===== src/rtl/pixel_fetch_ctrl_pkg.sv =====
// Shared types and default geometry for the pixel fetch controller.
// Holds the FSM state encoding, the default frame/overlay sizes and the transparent key colour.
package pixel_fetch_ctrl_pkg;

    typedef enum logic [1:0] {
        ST_IDLE   = 2'd0,
        ST_ARMED  = 2'd1,
        ST_ACTIVE = 2'd2,
        ST_BLANK  = 2'd3
    } state_e;

    localparam int          DEF_H_ACTIVE  = 640;
    localparam int          DEF_V_ACTIVE  = 480;
    localparam int          DEF_OVL_W     = 128;
    localparam int          DEF_OVL_H     = 128;
    localparam logic [23:0] DEF_KEY_COLOR = 24'hFF00FF;

    // Coordinates are one bit wider than the 10-bit overlay origin so differences never alias.
    localparam int COORD_W    = 11;
    localparam int BG_ADDR_W  = 19;
    localparam int OVL_ADDR_W = 14;

endpackage


===== src/rtl/ovl_window_calc.sv =====
// Combinational overlay window test and overlay RAM address for one pixel position.
// Unsigned 11-bit differences make pixels left of / above the origin land far outside the window.
module ovl_window_calc
    import pixel_fetch_ctrl_pkg::*;
#(
    parameter int OVL_W = DEF_OVL_W,
    parameter int OVL_H = DEF_OVL_H
) (
    input  logic [COORD_W-1:0]    x_i,
    input  logic [COORD_W-1:0]    y_i,
    input  logic [9:0]            ox_i,
    input  logic [9:0]            oy_i,
    output logic                  in_win_o,
    output logic [OVL_ADDR_W-1:0] addr_o
);

    localparam int LOG2_W = $clog2(OVL_W);

    logic [COORD_W-1:0] dx;
    logic [COORD_W-1:0] dy;

    always_comb begin
        dx       = x_i - COORD_W'(ox_i);
        dy       = y_i - COORD_W'(oy_i);
        in_win_o = (dx < COORD_W'(OVL_W)) && (dy < COORD_W'(OVL_H));
        addr_o   = (OVL_ADDR_W'(dy) << LOG2_W) + OVL_ADDR_W'(dx);
    end

endmodule


===== src/rtl/pixel_fetch_ctrl.sv =====
// Scan-out fetch controller: walks the active frame, reads background and overlay RAMs,
// and composites the overlay over the background with a fixed two-cycle latency.
module pixel_fetch_ctrl
    import pixel_fetch_ctrl_pkg::*;
#(
    parameter int          H_ACTIVE  = DEF_H_ACTIVE,
    parameter int          V_ACTIVE  = DEF_V_ACTIVE,
    parameter int          OVL_W     = DEF_OVL_W,
    parameter int          OVL_H     = DEF_OVL_H,
    parameter logic [23:0] KEY_COLOR = DEF_KEY_COLOR
) (
    input  logic        clock,
    input  logic        reset_n,
    input  logic        frame_start,
    input  logic        de,
    input  logic [9:0]  ovl_x,
    input  logic [9:0]  ovl_y,
    output logic [18:0] bg_addr,
    output logic        bg_rd_en,
    input  logic [23:0] bg_data,
    output logic [13:0] ovl_addr,
    output logic        ovl_rd_en,
    input  logic [23:0] ovl_data,
    output logic [23:0] pix_out,
    output logic        pix_valid,
    output logic        line_err
);

    state_e                 state_q, state_d, cur_state;
    logic [COORD_W-1:0]     x_q, x_d, cur_x;
    logic [COORD_W-1:0]     y_q, y_d, cur_y;
    logic [BG_ADDR_W-1:0]   addr_q, addr_d, cur_addr;
    logic [BG_ADDR_W-1:0]   base_q, base_d, cur_base;
    logic [9:0]             ox_q, oy_q, cur_ox, cur_oy;
    logic [OVL_ADDR_W-1:0]  ovl_addr_q, win_addr;
    logic                   in_win;
    logic                   fetch, excess;
    logic                   line_err_q, line_err_d;
    logic                   v1_q, win1_q, zero1_q;
    logic                   pix_valid_q;
    logic [23:0]            pix_out_q;

    // frame_start overrides the stored position so a coincident de is fetched as pixel 0,0.
    always_comb begin
        cur_state = frame_start ? ST_ARMED : state_q;
        cur_x     = frame_start ? '0 : x_q;
        cur_y     = frame_start ? '0 : y_q;
        cur_addr  = frame_start ? '0 : addr_q;
        cur_base  = frame_start ? '0 : base_q;
        cur_ox    = frame_start ? ovl_x : ox_q;
        cur_oy    = frame_start ? ovl_y : oy_q;
    end

    ovl_window_calc #(
        .OVL_W (OVL_W),
        .OVL_H (OVL_H)
    ) u_window (
        .x_i      (cur_x),
        .y_i      (cur_y),
        .ox_i     (cur_ox),
        .oy_i     (cur_oy),
        .in_win_o (in_win),
        .addr_o   (win_addr)
    );

    always_comb begin
        // NOTE: every variable gets a default first so no path through the case infers a latch.
        fetch      = 1'b0;
        excess     = 1'b0;
        state_d    = cur_state;
        x_d        = cur_x;
        y_d        = cur_y;
        addr_d     = cur_addr;
        base_d     = cur_base;
        line_err_d = line_err_q;
        unique case (cur_state)
            ST_ARMED, ST_BLANK: begin
                if (de) begin
                    fetch   = 1'b1;
                    state_d = ST_ACTIVE;
                end
            end
            ST_ACTIVE: begin
                if (de) begin
                    if (cur_x < COORD_W'(H_ACTIVE)) begin
                        fetch = 1'b1;
                    end else begin
                        excess     = 1'b1;
                        line_err_d = 1'b1;
                    end
                end else begin
                    if (cur_x < COORD_W'(H_ACTIVE)) line_err_d = 1'b1;
                    x_d     = '0;
                    y_d     = cur_y + COORD_W'(1);
                    base_d  = cur_base + BG_ADDR_W'(H_ACTIVE);
                    addr_d  = cur_base + BG_ADDR_W'(H_ACTIVE);
                    state_d = (cur_y + COORD_W'(1) == COORD_W'(V_ACTIVE)) ? ST_IDLE : ST_BLANK;
                end
            end
            default: ;
        endcase
        if (fetch) begin
            x_d    = cur_x + COORD_W'(1);
            addr_d = cur_addr + BG_ADDR_W'(1);
        end
    end

    assign bg_rd_en  = fetch && reset_n;
    assign bg_addr   = cur_addr;
    assign ovl_rd_en = bg_rd_en && in_win;
    assign ovl_addr  = ovl_rd_en ? win_addr : ovl_addr_q;
    assign pix_out   = pix_out_q;
    assign pix_valid = pix_valid_q;
    assign line_err  = line_err_q;

    // NOTE: sequential state uses non-blocking assignments so every register samples pre-edge values.
    always_ff @(posedge clock) begin
        if (!reset_n) begin
            state_q     <= ST_IDLE;
            x_q         <= '0;
            y_q         <= '0;
            addr_q      <= '0;
            base_q      <= '0;
            ox_q        <= '0;
            oy_q        <= '0;
            ovl_addr_q  <= '0;
            line_err_q  <= 1'b0;
            v1_q        <= 1'b0;
            win1_q      <= 1'b0;
            zero1_q     <= 1'b0;
            pix_valid_q <= 1'b0;
            pix_out_q   <= '0;
        end else begin
            state_q     <= state_d;
            x_q         <= x_d;
            y_q         <= y_d;
            addr_q      <= addr_d;
            base_q      <= base_d;
            ox_q        <= cur_ox;
            oy_q        <= cur_oy;
            ovl_addr_q  <= ovl_addr;
            line_err_q  <= line_err_d;
            v1_q        <= fetch || excess;
            win1_q      <= ovl_rd_en;
            zero1_q     <= excess;
            pix_valid_q <= v1_q;
            // RAM data is present in the cycle after the fetch; excess pixels output black.
            if (v1_q) begin
                if (zero1_q)
                    pix_out_q <= '0;
                else if (win1_q && ovl_data != KEY_COLOR)
                    pix_out_q <= ovl_data;
                else
                    pix_out_q <= bg_data;
            end
        end
    end

endmodule


===== config.mk =====
export PLATFORM = asap7
export DESIGN_NAME = pixel_fetch_ctrl
export DESIGN_NICKNAME = d
export VERILOG_FILES = /design/src/rtl/pixel_fetch_ctrl_pkg.sv /design/src/rtl/ovl_window_calc.sv /design/src/rtl/pixel_fetch_ctrl.sv
export SDC_FILE = /design/constraint.sdc
export NUM_CORES = 1
export LEC_CHECK = 0
export ABC_AREA = 1
export BUFFER_PORTS_ARGS = -buffer_cell BUFx2_ASAP7_75t_R
export CAP_MARGIN = 30
export CORE_MARGIN = 1.2
export CORE_UTILIZATION = 55
export CORNER = BC
export CTS_BUF_LIST = BUFx16f_ASAP7_75t_R
export DETAILED_ROUTE_END_ITERATION = 8
export PLACE_DENSITY_LB_ADDON = 0.25
export SYNTH_ARGS = -nofsm -noshare
export SYNTH_HDL_FRONTEND = slang
export SYNTH_HIERARCHICAL = 1
export SYNTH_MINIMUM_KEEP_SIZE = 0
export SYNTH_SLANG_ARGS = --single-unit

===== constraint.sdc =====
# times in ps, capacitances in fF
create_clock -name clock -period 540 [get_ports clock]
set_input_delay 54 -clock clock [delete_from_list [all_inputs] [get_ports clock]]
set_output_delay 54 -clock clock [all_outputs]
set_load 1 [all_outputs]

==> run summary, run 1 <==
Leakage: 101 nW
status: complete, no violations
Slew @ Worst Pin: 184 ps
Critical Path AT: 428 ps
Switch Pwr: 0.000283 W
R2R setup slack: 156 ps
clk buf depth: 2
IO Count: 133
cell family with most CP delay: simple AND/OR/NAND/NOR gates
most frequent CP cell: NOR2x1
crit path kind: in -> out
post-route cell area: 150 µm²
peak supply drop: 4.75 mV
GPL Wtd Cong: 0.545
max-slew violations: 0
Post-Syn Area: 134 µm²
Slowest-stage cell, CP: AND3x4
top achievable clock speed: 2070 MHz
R2R Path Start: oy_q[1]
Die Y: 18.0 µm
min cycle time layout: 482 ps
cells on worst reg2reg path: 20
Mapped Avg Cell Area: 0.117 µm²
largest cells by area after synthesis: DFFHQNx1, NAND2x1, AOI21x1
Clk Latency, worst-skew pair: 47 ps
Syn Inst Count: 1146
worst endpoint required time: 486 ps
Flop pwr share: 35.6%
Clk network pwr share: 46.1%
Seq/Total Area, Yosys: 27.3%
die width: 18.0 µm
total global-route track usage: 9.06%
pwr dens: 6930 mW/mm²
CTS tree: built
ys async rst share: 0%
vias per cell: 6.52
top cell type's share of synthesized area: 27.3%
CP peak stage delay: 41 ps
Synth area leader: DFFHQNx1
row cnt: 57
DR iter-0 viols: 150
placed cell count: 1352
share of layout cells above drive strength 1: 32.2%
total number of vias: 9028
Final Net Count: 1334
Initial DRT Pass Iterations: 4
# hold bufs at CTS: 0
final non-filler cell total: 1384
R2R Path End: ovl_addr_q[5]
DR WL/cell: 1.73 µm
Max Clock Skew: 5.70 ps
# DRC: 0
final-report hold violation count: 0
clk slew on worst S/H paths: 8 ps
Sw Ratio: 27.2%
DRT antenna net count: 0
TritonCTS buffer count: 17
WHS Path Cells: 2
Hold WS: 26.1 ps
critical path peak fanout: 33
DP HPWL: 1.78 mm
WP buf/inv: 4
area grow syn2layout: 12.1%
antenna cells: 0
GR Overflow Total: 0
Synth Flop Type: DFFHQNx1
highest-count cells in the layout ignoring fill and taps: INVx1, NAND2x1, BUFx2, DFFHQNx1, NOR2x1
Synth warnings: 33
register bit total from synthesis: 125
Distinct cells, synth: 47
clk sinks: 125
die area: 324 µm²
worst hold start: de
post-route clock period utilization: 89.3%
Slew HR: 42.5%
first-pass GRT wire length: 3.92 mm
Critical Path End Type: output pin
Core ar.: 239 µm²
cell-internal power: 0.000756 W
Max-cap violations: 0
Final setup viols: 0
Hold EP: zero1_q
Critical Path Start Type: input port
Initial Utilization: 56.1%
post_cts resized: 0
RSZ-0062 raised after global routing: no
setup TNS: 0 ps
clock root buffer: BUFx16f
final core occ: 62.8%
most common cell after layout, fill and taps aside: INVx1
syn_nets: 1222
placed standard-cell area: 143 µm²
Comb pwr share: 18.3%
largest net degree at the start of global routing: 58
vias in the first global route: 8471
drt total wl: 2.39 mm
# port buffers: 132
CP Cell Sequence: BUFx3 > BUFx6f > NOR2x1 > AO21x1 > XOR2x1 > NOR2x1 > INVx2 > OAI21x1 > AO21x1 > XOR2x2 > NOR2x1 > NAND2x1 > AOI21x1 > NAND2x1 > NOR2x1 > AND3x4 > NAND2x1 > OAI21x1 > BUFx2
Hold WC Path Type: in -> reg
H-tree levels: 4
Setup Buffers After CTS: 0
-- flip-flops by register name, indices dropped and copies added (netlist names), 2 cells and up --
register and count:
state_q 2, y_q 11, x_q 11, base_q 19, pix_out 24, ox_q 10, addr_q 19, oy_q 10
ovl_addr_q 14
-- kinds of logic after synthesis --
logic type | after synthesis | synth area share (%)
AND/OR/NAND/NOR | 455 | 32.9
AO/OA/AOI/OAI | 272 | 22.3
buffers and inverters | 229 | 9.61
flip-flops | 125 | 27.3
XOR/XNOR | 57 | 6.93
adder cells (fa/ha/maj) | 8 | 1.00
-- layout make-up --
| class | instances | area (µm²) |
|---|---|---|
| clock buffers | 18 | 5.77 |
| repair buffers | 144 | 11.1 |
| fillers | 1367 | 88.6 |
| multi-input cells | 792 | 84.4 |
| well taps | 114 | 3.32 |
| flip-flops and latches | 125 | 36.5 |
| clock inverters | 13 | 0.729 |
| inverters | 178 | 8.03 |
-- stage by stage --
step                      total power (W)  worst slack [ps]
final                             0.00104              57.7
after detailed placement         0.000569              64.2
after global routing              0.00106              42.9
after global placement           0.000568              68.5
after CTS                         0.00104              60.6
after floorplan                  0.000539              38.1
-- power by group through the flow --
stage / clock network, W / logic [W] / registers [W]
after global placement: 0 / 0.000190 / 0.000378
after CTS: 0.000482 / 0.000191 / 0.000370
after global routing: 0.000495 / 0.000200 / 0.000369
after floorplan: 0 / 0.000162 / 0.000378
after detailed placement: 0 / 0.000191 / 0.000378
final: 0.000479 / 0.000190 / 0.000370
-- cell usage after synthesis, types with 5 or more instances --
library cell	n
AND2x2	64
AND2x4	10
AND3x1	33
AND4x1	10
AO21x1	65
AOI21x1	94
BUFx2	37
BUFx3	6
DFFHQNx1	125
INVx1	168
INVx2	6
NAND2x1	152
NAND3x1	9
NOR2x1	111
NOR2x2	24
NOR3x1	5
OA211x2	8
OA21x2	37
OAI21x1	54
OR2x2	22
XNOR2x2	16
XOR2x1	7
XOR2x2	32
-- layer usage --
metal  wire, µm  global-route usage [%]  vias to the layer above
M7            0                       0                        -
M5           80                    2.35                        0
M2          982                    21.4                     4793
M3         1170                    18.3                      345
M1            -                       -                     3803
M6            0                       0                        0
M4          161                    2.01                       87
-- how the worst max path moves through the flow --
stage / from / end / slack [ps] / cells past startpoint
4_1_cts: oy_q[1] / ovl_addr[4] / 61 / 20
3_3_place_gp: frame_start / ovl_addr[4] / 69 / 19
6_report: frame_start / ovl_addr[4] / 58 / 19
3_5_place_dp: frame_start / ovl_addr[4] / 64 / 19
2_1_floorplan: frame_start / ovl_addr[8] / 38 / 25
5_1_grt: frame_start / ovl_addr[5] / 43 / 19
(Power assumes the default switching activity.)
==> inputs of run 2 (changes only) <==
--- a/config.mk
+++ b/config.mk
@@ -5,7 +5,6 @@
 export SDC_FILE = /design/constraint.sdc
 export NUM_CORES = 1
 export LEC_CHECK = 0
-export ABC_AREA = 1
 export BUFFER_PORTS_ARGS = -buffer_cell BUFx2_ASAP7_75t_R
 export CAP_MARGIN = 30
 export CORE_MARGIN = 1.2
==> run 2 against run 1 <==
Compared with the run above:
- core utilization grew 0.86 points
- design area shrank 4.2%
- sequential share of layout area grew 1.1 points
- register-to-register slack lost 49 ps
- sequential power is essentially flat
- maximum frequency shrank 8.7%
- flip-flop and latch count is the same
- power shrank 0.68%
- die area shrank 4.0%
- combinational power shrank 12%
- cell count shrank 9.7%
- worst setup slack lost 46 ps
- largest power group unchanged
==> run summary, run 2 <==
Die Y: 17.6 µm
most instantiated cells after synthesis: DFFHQNx1, NOR2x1, INVx1
max reg flops: 24
min cycle time layout: 528 ps
Critical Path Start Type: flip-flop
Max-cap violations: 0
Slew HR: 53.1%
area grow syn2layout: 12.5%
cell-internal power: 0.000775 W
post-route clock period utilization: 97.8%
top achievable clock speed: 1890 MHz
Leakage: 99.1 nW
row cnt: 55
first-pass GRT wire length: 4.14 mm
WP buf/inv: 4
# DRC: 0
Mapped Avg Cell Area: 0.123 µm²
Initial Utilization: 56.6%
most common cell after layout, fill and taps aside: BUFx2
Synth warnings: 33
max-slew violations: 0
syn_nets: 1110
largest cells by area after synthesis: DFFHQNx1, NOR2x1, AND2x2
highest-count cells in the layout ignoring fill and taps: BUFx2, DFFHQNx1, NOR2x1, INVx1, AND2x2
ys async rst share: 0%
cell family with most CP delay: adder cells
worst hold start: de
IO Count: 133
Seq/Total Area, Yosys: 28.6%
Slowest-stage cell, CP: DFFHQNx2
Max Clock Skew: 4.00 ps
status: complete, no violations
Sw Ratio: 24.9%
Flop pwr share: 36.0%
DR iter-0 viols: 186
DR WL/cell: 2.08 µm
Post-Syn Area: 128 µm²
Switch Pwr: 0.000256 W
die area: 311 µm²
Setup WS post-layout: 11.9 ps
Critical Path End Type: output pin
worst endpoint required time: 486 ps
Core ar.: 225 µm²
Synth area leader: DFFHQNx1
Initial DRT Pass Iterations: 4
CP peak stage delay: 45 ps
critical path peak fanout: 29
Fill cells: 1205
H-tree levels: 4
# port buffers: 132
die width: 17.6 µm
dpl ws: 8.23 ps
R2R Path Start: y_q[0]
clk buf depth: 2
peak supply drop: 4.16 mV
most frequent CP cell: MAJx2
top cell type's share of synthesized area: 28.6%
Clk Latency, worst-skew pair: 46 ps
drt total wl: 2.60 mm
DP HPWL: 1.89 mm
Final setup viols: 0
R2R Path End: ovl_addr_q[1]
setup TNS: 0 ps
cells on worst reg2reg path: 19
TritonCTS buffer count: 17
Hold WC Path Type: in -> reg
final-report hold violation count: 0
Distinct cells, synth: 50
vias per cell: 7.63
share of layout cells above drive strength 1: 44.6%
total number of vias: 9532
GPL Wtd Cong: 0.561
placed standard-cell area: 137 µm²
CP endpoint: ovl_addr[0]
Clk network pwr share: 47.8%
most common cell in the netlist: DFFHQNx1
CP Cell Sequence: NOR2x2 > INVx2 > AND3x1 > AO21x1 > MAJx2 > FAx1 > MAJx2 > MAJx2 > MAJx2 > MAJx2 > OA21x2 > OR3x1 > AOI221x1 > AND5x1 > INVx1 > OR4x2 > INVx3 > OA21x2 > BUFx2
clk slew on worst S/H paths: 9 ps
DRT antenna net count: 0
antenna cells: 0
# hold bufs at CTS: 0
register bit total from synthesis: 125
Critical Path AT: 474 ps
Syn Inst Count: 1034
vias in the first global route: 8666
GR Overflow Total: 0
CTS tree: built
pwr dens: 7190 mW/mm²
Synth Flop Type: DFFHQNx1
Final Net Count: 1206
crit path kind: reg -> out
total power: 0.00103 W
clock root buffer: BUFx16f
R2R setup slack: 107 ps
clk sinks: 125
Slew @ Worst Pin: 150 ps
Comb pwr share: 16.2%
Crit path depth: 19
total global-route track usage: 10.1%
post-route cell area: 144 µm²
largest net degree at the start of global routing: 60
Crit. Startpoint: y_q[0]
-- run 2: area by class of cell --
class,instances,area [µm²],share of cell area [%]
Clock buffer,19,6.09,4.25
Sequential cell,125,36.5,25.4
Multi-Input combinational cell,743,81.6,56.8
Inverter,100,4.48,3.12
Tap cell,110,3.21,2.23
Timing Repair Buffer,143,11.1,7.74
Clock inverter,10,0.569,0.396
-- run 2: worst reg2reg max path, delay by kind of cell (launching register included) --
family | cells | stage delay, ps
DFF | 1 | 45
AOI/OAI and AO/OA | 4 | 70
buffers and inverters | 3 | 37
adders and majority gates | 6 | 128
and+or+nand+nor | 6 | 148
-- run 2: logic make-up (layout without fill, tap and decap cells) --
family          Yosys count  count (layout)  share of synthesized area, %
xor+xnor                 65              65                          8.25
flops                   125             125                          28.6
buf+inv                 166             272                          7.59
compound gates          249             249                          23.7
simple gates            410             410                          29.7
fa+ha+maj                19              19                          2.18
-- run 2: how the worst min path moves through the flow --
| stage | end | slack, ps | cells past startpoint |
|---|---|---|---|
| 2_1_floorplan | base_q[6] | 34 | 1 |
| 3_3_place_gp | base_q[6] | 35 | 1 |
| 3_5_place_dp | base_q[6] | 35 | 1 |
| 4_1_cts | zero1_q | 26 | 2 |
| 5_1_grt | zero1_q | 28 | 2 |
| 6_report | zero1_q | 30 | 2 |
-- run 2: power groups by stage --
stage          logic [W]  registers (W)  clock network [W]
2_1_floorplan   0.000143       0.000378                  0
3_3_place_gp    0.000166       0.000380                  0
3_5_place_dp    0.000167       0.000380                  0
4_1_cts         0.000167       0.000372           0.000495
5_1_grt         0.000174       0.000371           0.000508
6_report        0.000167       0.000372           0.000493
-- run 2: per-layer routing --
layer  wire length, µm  up-vias  global-route usage [%]
M7                   0        -                       0
M1                   -     3800                       -
M6                   0        0                       0
M2                1040     5123                    23.9
M3                1250      495                    19.6
M5                 123        0                    3.58
M4                 191      114                    2.45
-- run 2: metrics by stage --
step | cells | hold slack [ps] | util [%]
2_1_floorplan | 1034 | 34.0 | -
3_3_place_gp | 1217 | 34.9 | 60.4
3_5_place_dp | 1219 | 35.3 | 60.6
4_1_cts | 1248 | 25.9 | 63.6
5_1_grt | 1250 | 28.2 | 63.7
6_report | 1250 | 30.3 | 63.7
-- run 2: timing repair --
item                       4_1_cts  5_1_grt
setup buffers                    0        2
setup endpoints to repair       11       14
resized for setup                2        5
==> inputs of run 3 (changes only) <==
--- a/config.mk
+++ b/config.mk
@@ -7,11 +7,12 @@
 export LEC_CHECK = 0
 export BUFFER_PORTS_ARGS = -buffer_cell BUFx2_ASAP7_75t_R
 export CAP_MARGIN = 30
-export CORE_MARGIN = 1.2
+export CORE_MARGIN = 1.5
 export CORE_UTILIZATION = 55
 export CORNER = BC
 export CTS_BUF_LIST = BUFx16f_ASAP7_75t_R
 export DETAILED_ROUTE_END_ITERATION = 8
+export MAX_ROUTING_LAYER = M5
 export PLACE_DENSITY_LB_ADDON = 0.25
 export SYNTH_ARGS = -nofsm -noshare
 export SYNTH_HDL_FRONTEND = slang
==> run 3 against run 2 <==
Compared with the run above:
- largest power group unchanged
- combinational power hardly changed
- clock power is 2% higher
- critical path type unchanged
- die area is 6.9% higher
==> run summary, run 3 (same netlist as run 2, synthesis figures left out) <==
wl on M2: 1.07 mm
antenna cells: 0
CTS tree: built
critical path peak fanout: 8
GPL Wtd Cong: 0.658
placed standard-cell area: 137 µm²
clock root buffer: BUFx16f
DR iter-0 viols: 218
Max-cap violations: 0
first-pass GRT wire length: 4.19 mm
Critical Path AT: 474 ps
post-route cell area: 144 µm²
TritonCTS buffer count: 17
Final setup viols: 0
die area: 332 µm²
WP buf/inv: 4
Crit path depth: 20
min cycle time layout: 528 ps
post-route clock period utilization: 97.7%
Core ar.: 225 µm²
Critical Path Start Type: flip-flop
CP Cell Sequence: NOR2x2 > INVx2 > AND3x1 > AO21x1 > MAJx2 > FAx1 > MAJx2 > MAJx2 > MAJx2 > MAJx2 > OA21x2 > OR3x1 > AOI221x1 > AND5x1 > INVx1 > OR4x2 > BUFx6f > OR2x2 > OA21x2 > BUFx2
IO Count: 133
most frequent CP cell: MAJx2
Leakage: 99.7 nW
DP HPWL: 1.93 mm
crit path kind: reg -> out
Initial Utilization: 56.6%
Hold WC Path Type: in -> reg
die width: 18.2 µm
drt total wl: 2.66 mm
Slew @ Worst Pin: 141 ps
most common cell after layout, fill and taps aside: BUFx2
Hold WS: 30.3 ps
final-report hold violation count: 0
M4 routed WL: 204 µm
vias per cell: 7.60
row cnt: 55
Crit. Startpoint: y_q[0]
# hold bufs at CTS: 0
DRT antenna net count: 0
Initial DRT Pass Iterations: 6
largest net degree at the start of global routing: 47
Clk Latency, worst-skew pair: 47 ps
Final Net Count: 1212
peak supply drop: 3.36 mV
max-slew violations: 0
Max Clock Skew: 4.44 ps
H-tree levels: 4
routed wl M3: 1.21 mm
clk sinks: 125
max reg flops: 24
highest-count cells in the layout ignoring fill and taps: BUFx2, DFFHQNx1, NOR2x1, INVx1, AND2x2
setup TNS: 0 ps
clk slew on worst S/H paths: 8 ps
GR Overflow Total: 0
Setup WS post-layout: 12.5 ps
status: complete, no violations
Die Y: 18.2 µm
R2R Path End: ovl_addr_q[0]
worst endpoint required time: 486 ps
CP peak stage delay: 45 ps
total global-route track usage: 12.5%
Slowest-stage cell, CP: DFFHQNx2
R2R setup slack: 109 ps
cells on worst reg2reg path: 19
CP endpoint: ovl_addr[1]
R2R Path Start: y_q[0]
clk buf depth: 2
Critical Path End Type: output pin
# DRC: 0
Fill cells: 1204
# port buffers: 132
pwr dens: 7230 mW/mm²
total power: 0.00104 W
top achievable clock speed: 1900 MHz
total number of vias: 9570
Sequential Area: 36.5 µm²
share of layout cells above drive strength 1: 44.9%
area used by multi-input combinational logic: 81.7 µm²
Slew HR: 55.9%
vias in the first global route: 8722
area grow syn2layout: 13.1%
cell family with most CP delay: simple AND/OR/NAND/NOR gates
DR WL/cell: 2.11 µm
dpl ws: 9.24 ps
[run 3: how the worst min path moves through the flow]
stage          startpoint   endpoint  cells past startpoint
4_1_cts                de    zero1_q                      2
5_1_grt                de    zero1_q                      2
3_3_place_gp    base_q[6]  base_q[6]                      1
3_5_place_dp    base_q[6]  base_q[6]                      1
2_1_floorplan   base_q[6]  base_q[6]                      1
6_report               de    zero1_q                      2
[run 3: timing repair]
item                                    in CTS  in global routing
endpoints found under the setup margin      14                 14
setup buffers                                0                  4
gates cloned                                 0                  1
pin swaps                                    0                  2
gates resized for setup                      3                  3
[run 3: cell type report]
class                      instances  share of cell area [%]
tap                              110                    2.22
inverter                         100                    3.11
clock buffer                      19                    4.22
timing repair buffer             148                    7.93
clock inverter                    13                   0.586
multi-input combinational        744                    56.6
sequential                       125                    25.3
[run 3: worst register-to-register path: stages (launching register included)]
cell,delay [ps]
DFFHQNx2,45
NOR2x2,14
INVx2,10
AND3x1,20
AO21x1,14
MAJx2,20
FAx1,18
MAJx2,25
MAJx2,22
MAJx2,20
MAJx2,23
OA21x2,19
OR3x1,22
AOI221x1,11
AND5x1,31
INVx1,9
OR4x2,40
BUFx6f,21
OR2x2,18
OA211x2,25
[run 3: where the power goes]
part           switching (W)  internal [W]
Combinational      0.0000809     0.0000867
Clock               0.000175      0.000329
Sequential        0.00000779      0.000364
[run 3: metrics by stage]
stage	utilization, %	cells
final	64.0	1259
after global routing	64.0	1259
after CTS	63.8	1254
after detailed placement	60.7	1222
after global placement	60.5	1220
after floorplan	-	1034
[run 3: metal layers]
metal  GRT usage, %  part of all wire, %
M4             1.84                  7.7
M5             4.56                  6.5
M6                -                    0
M2             23.0                   40
M3             17.7                   45
M7                -                    0
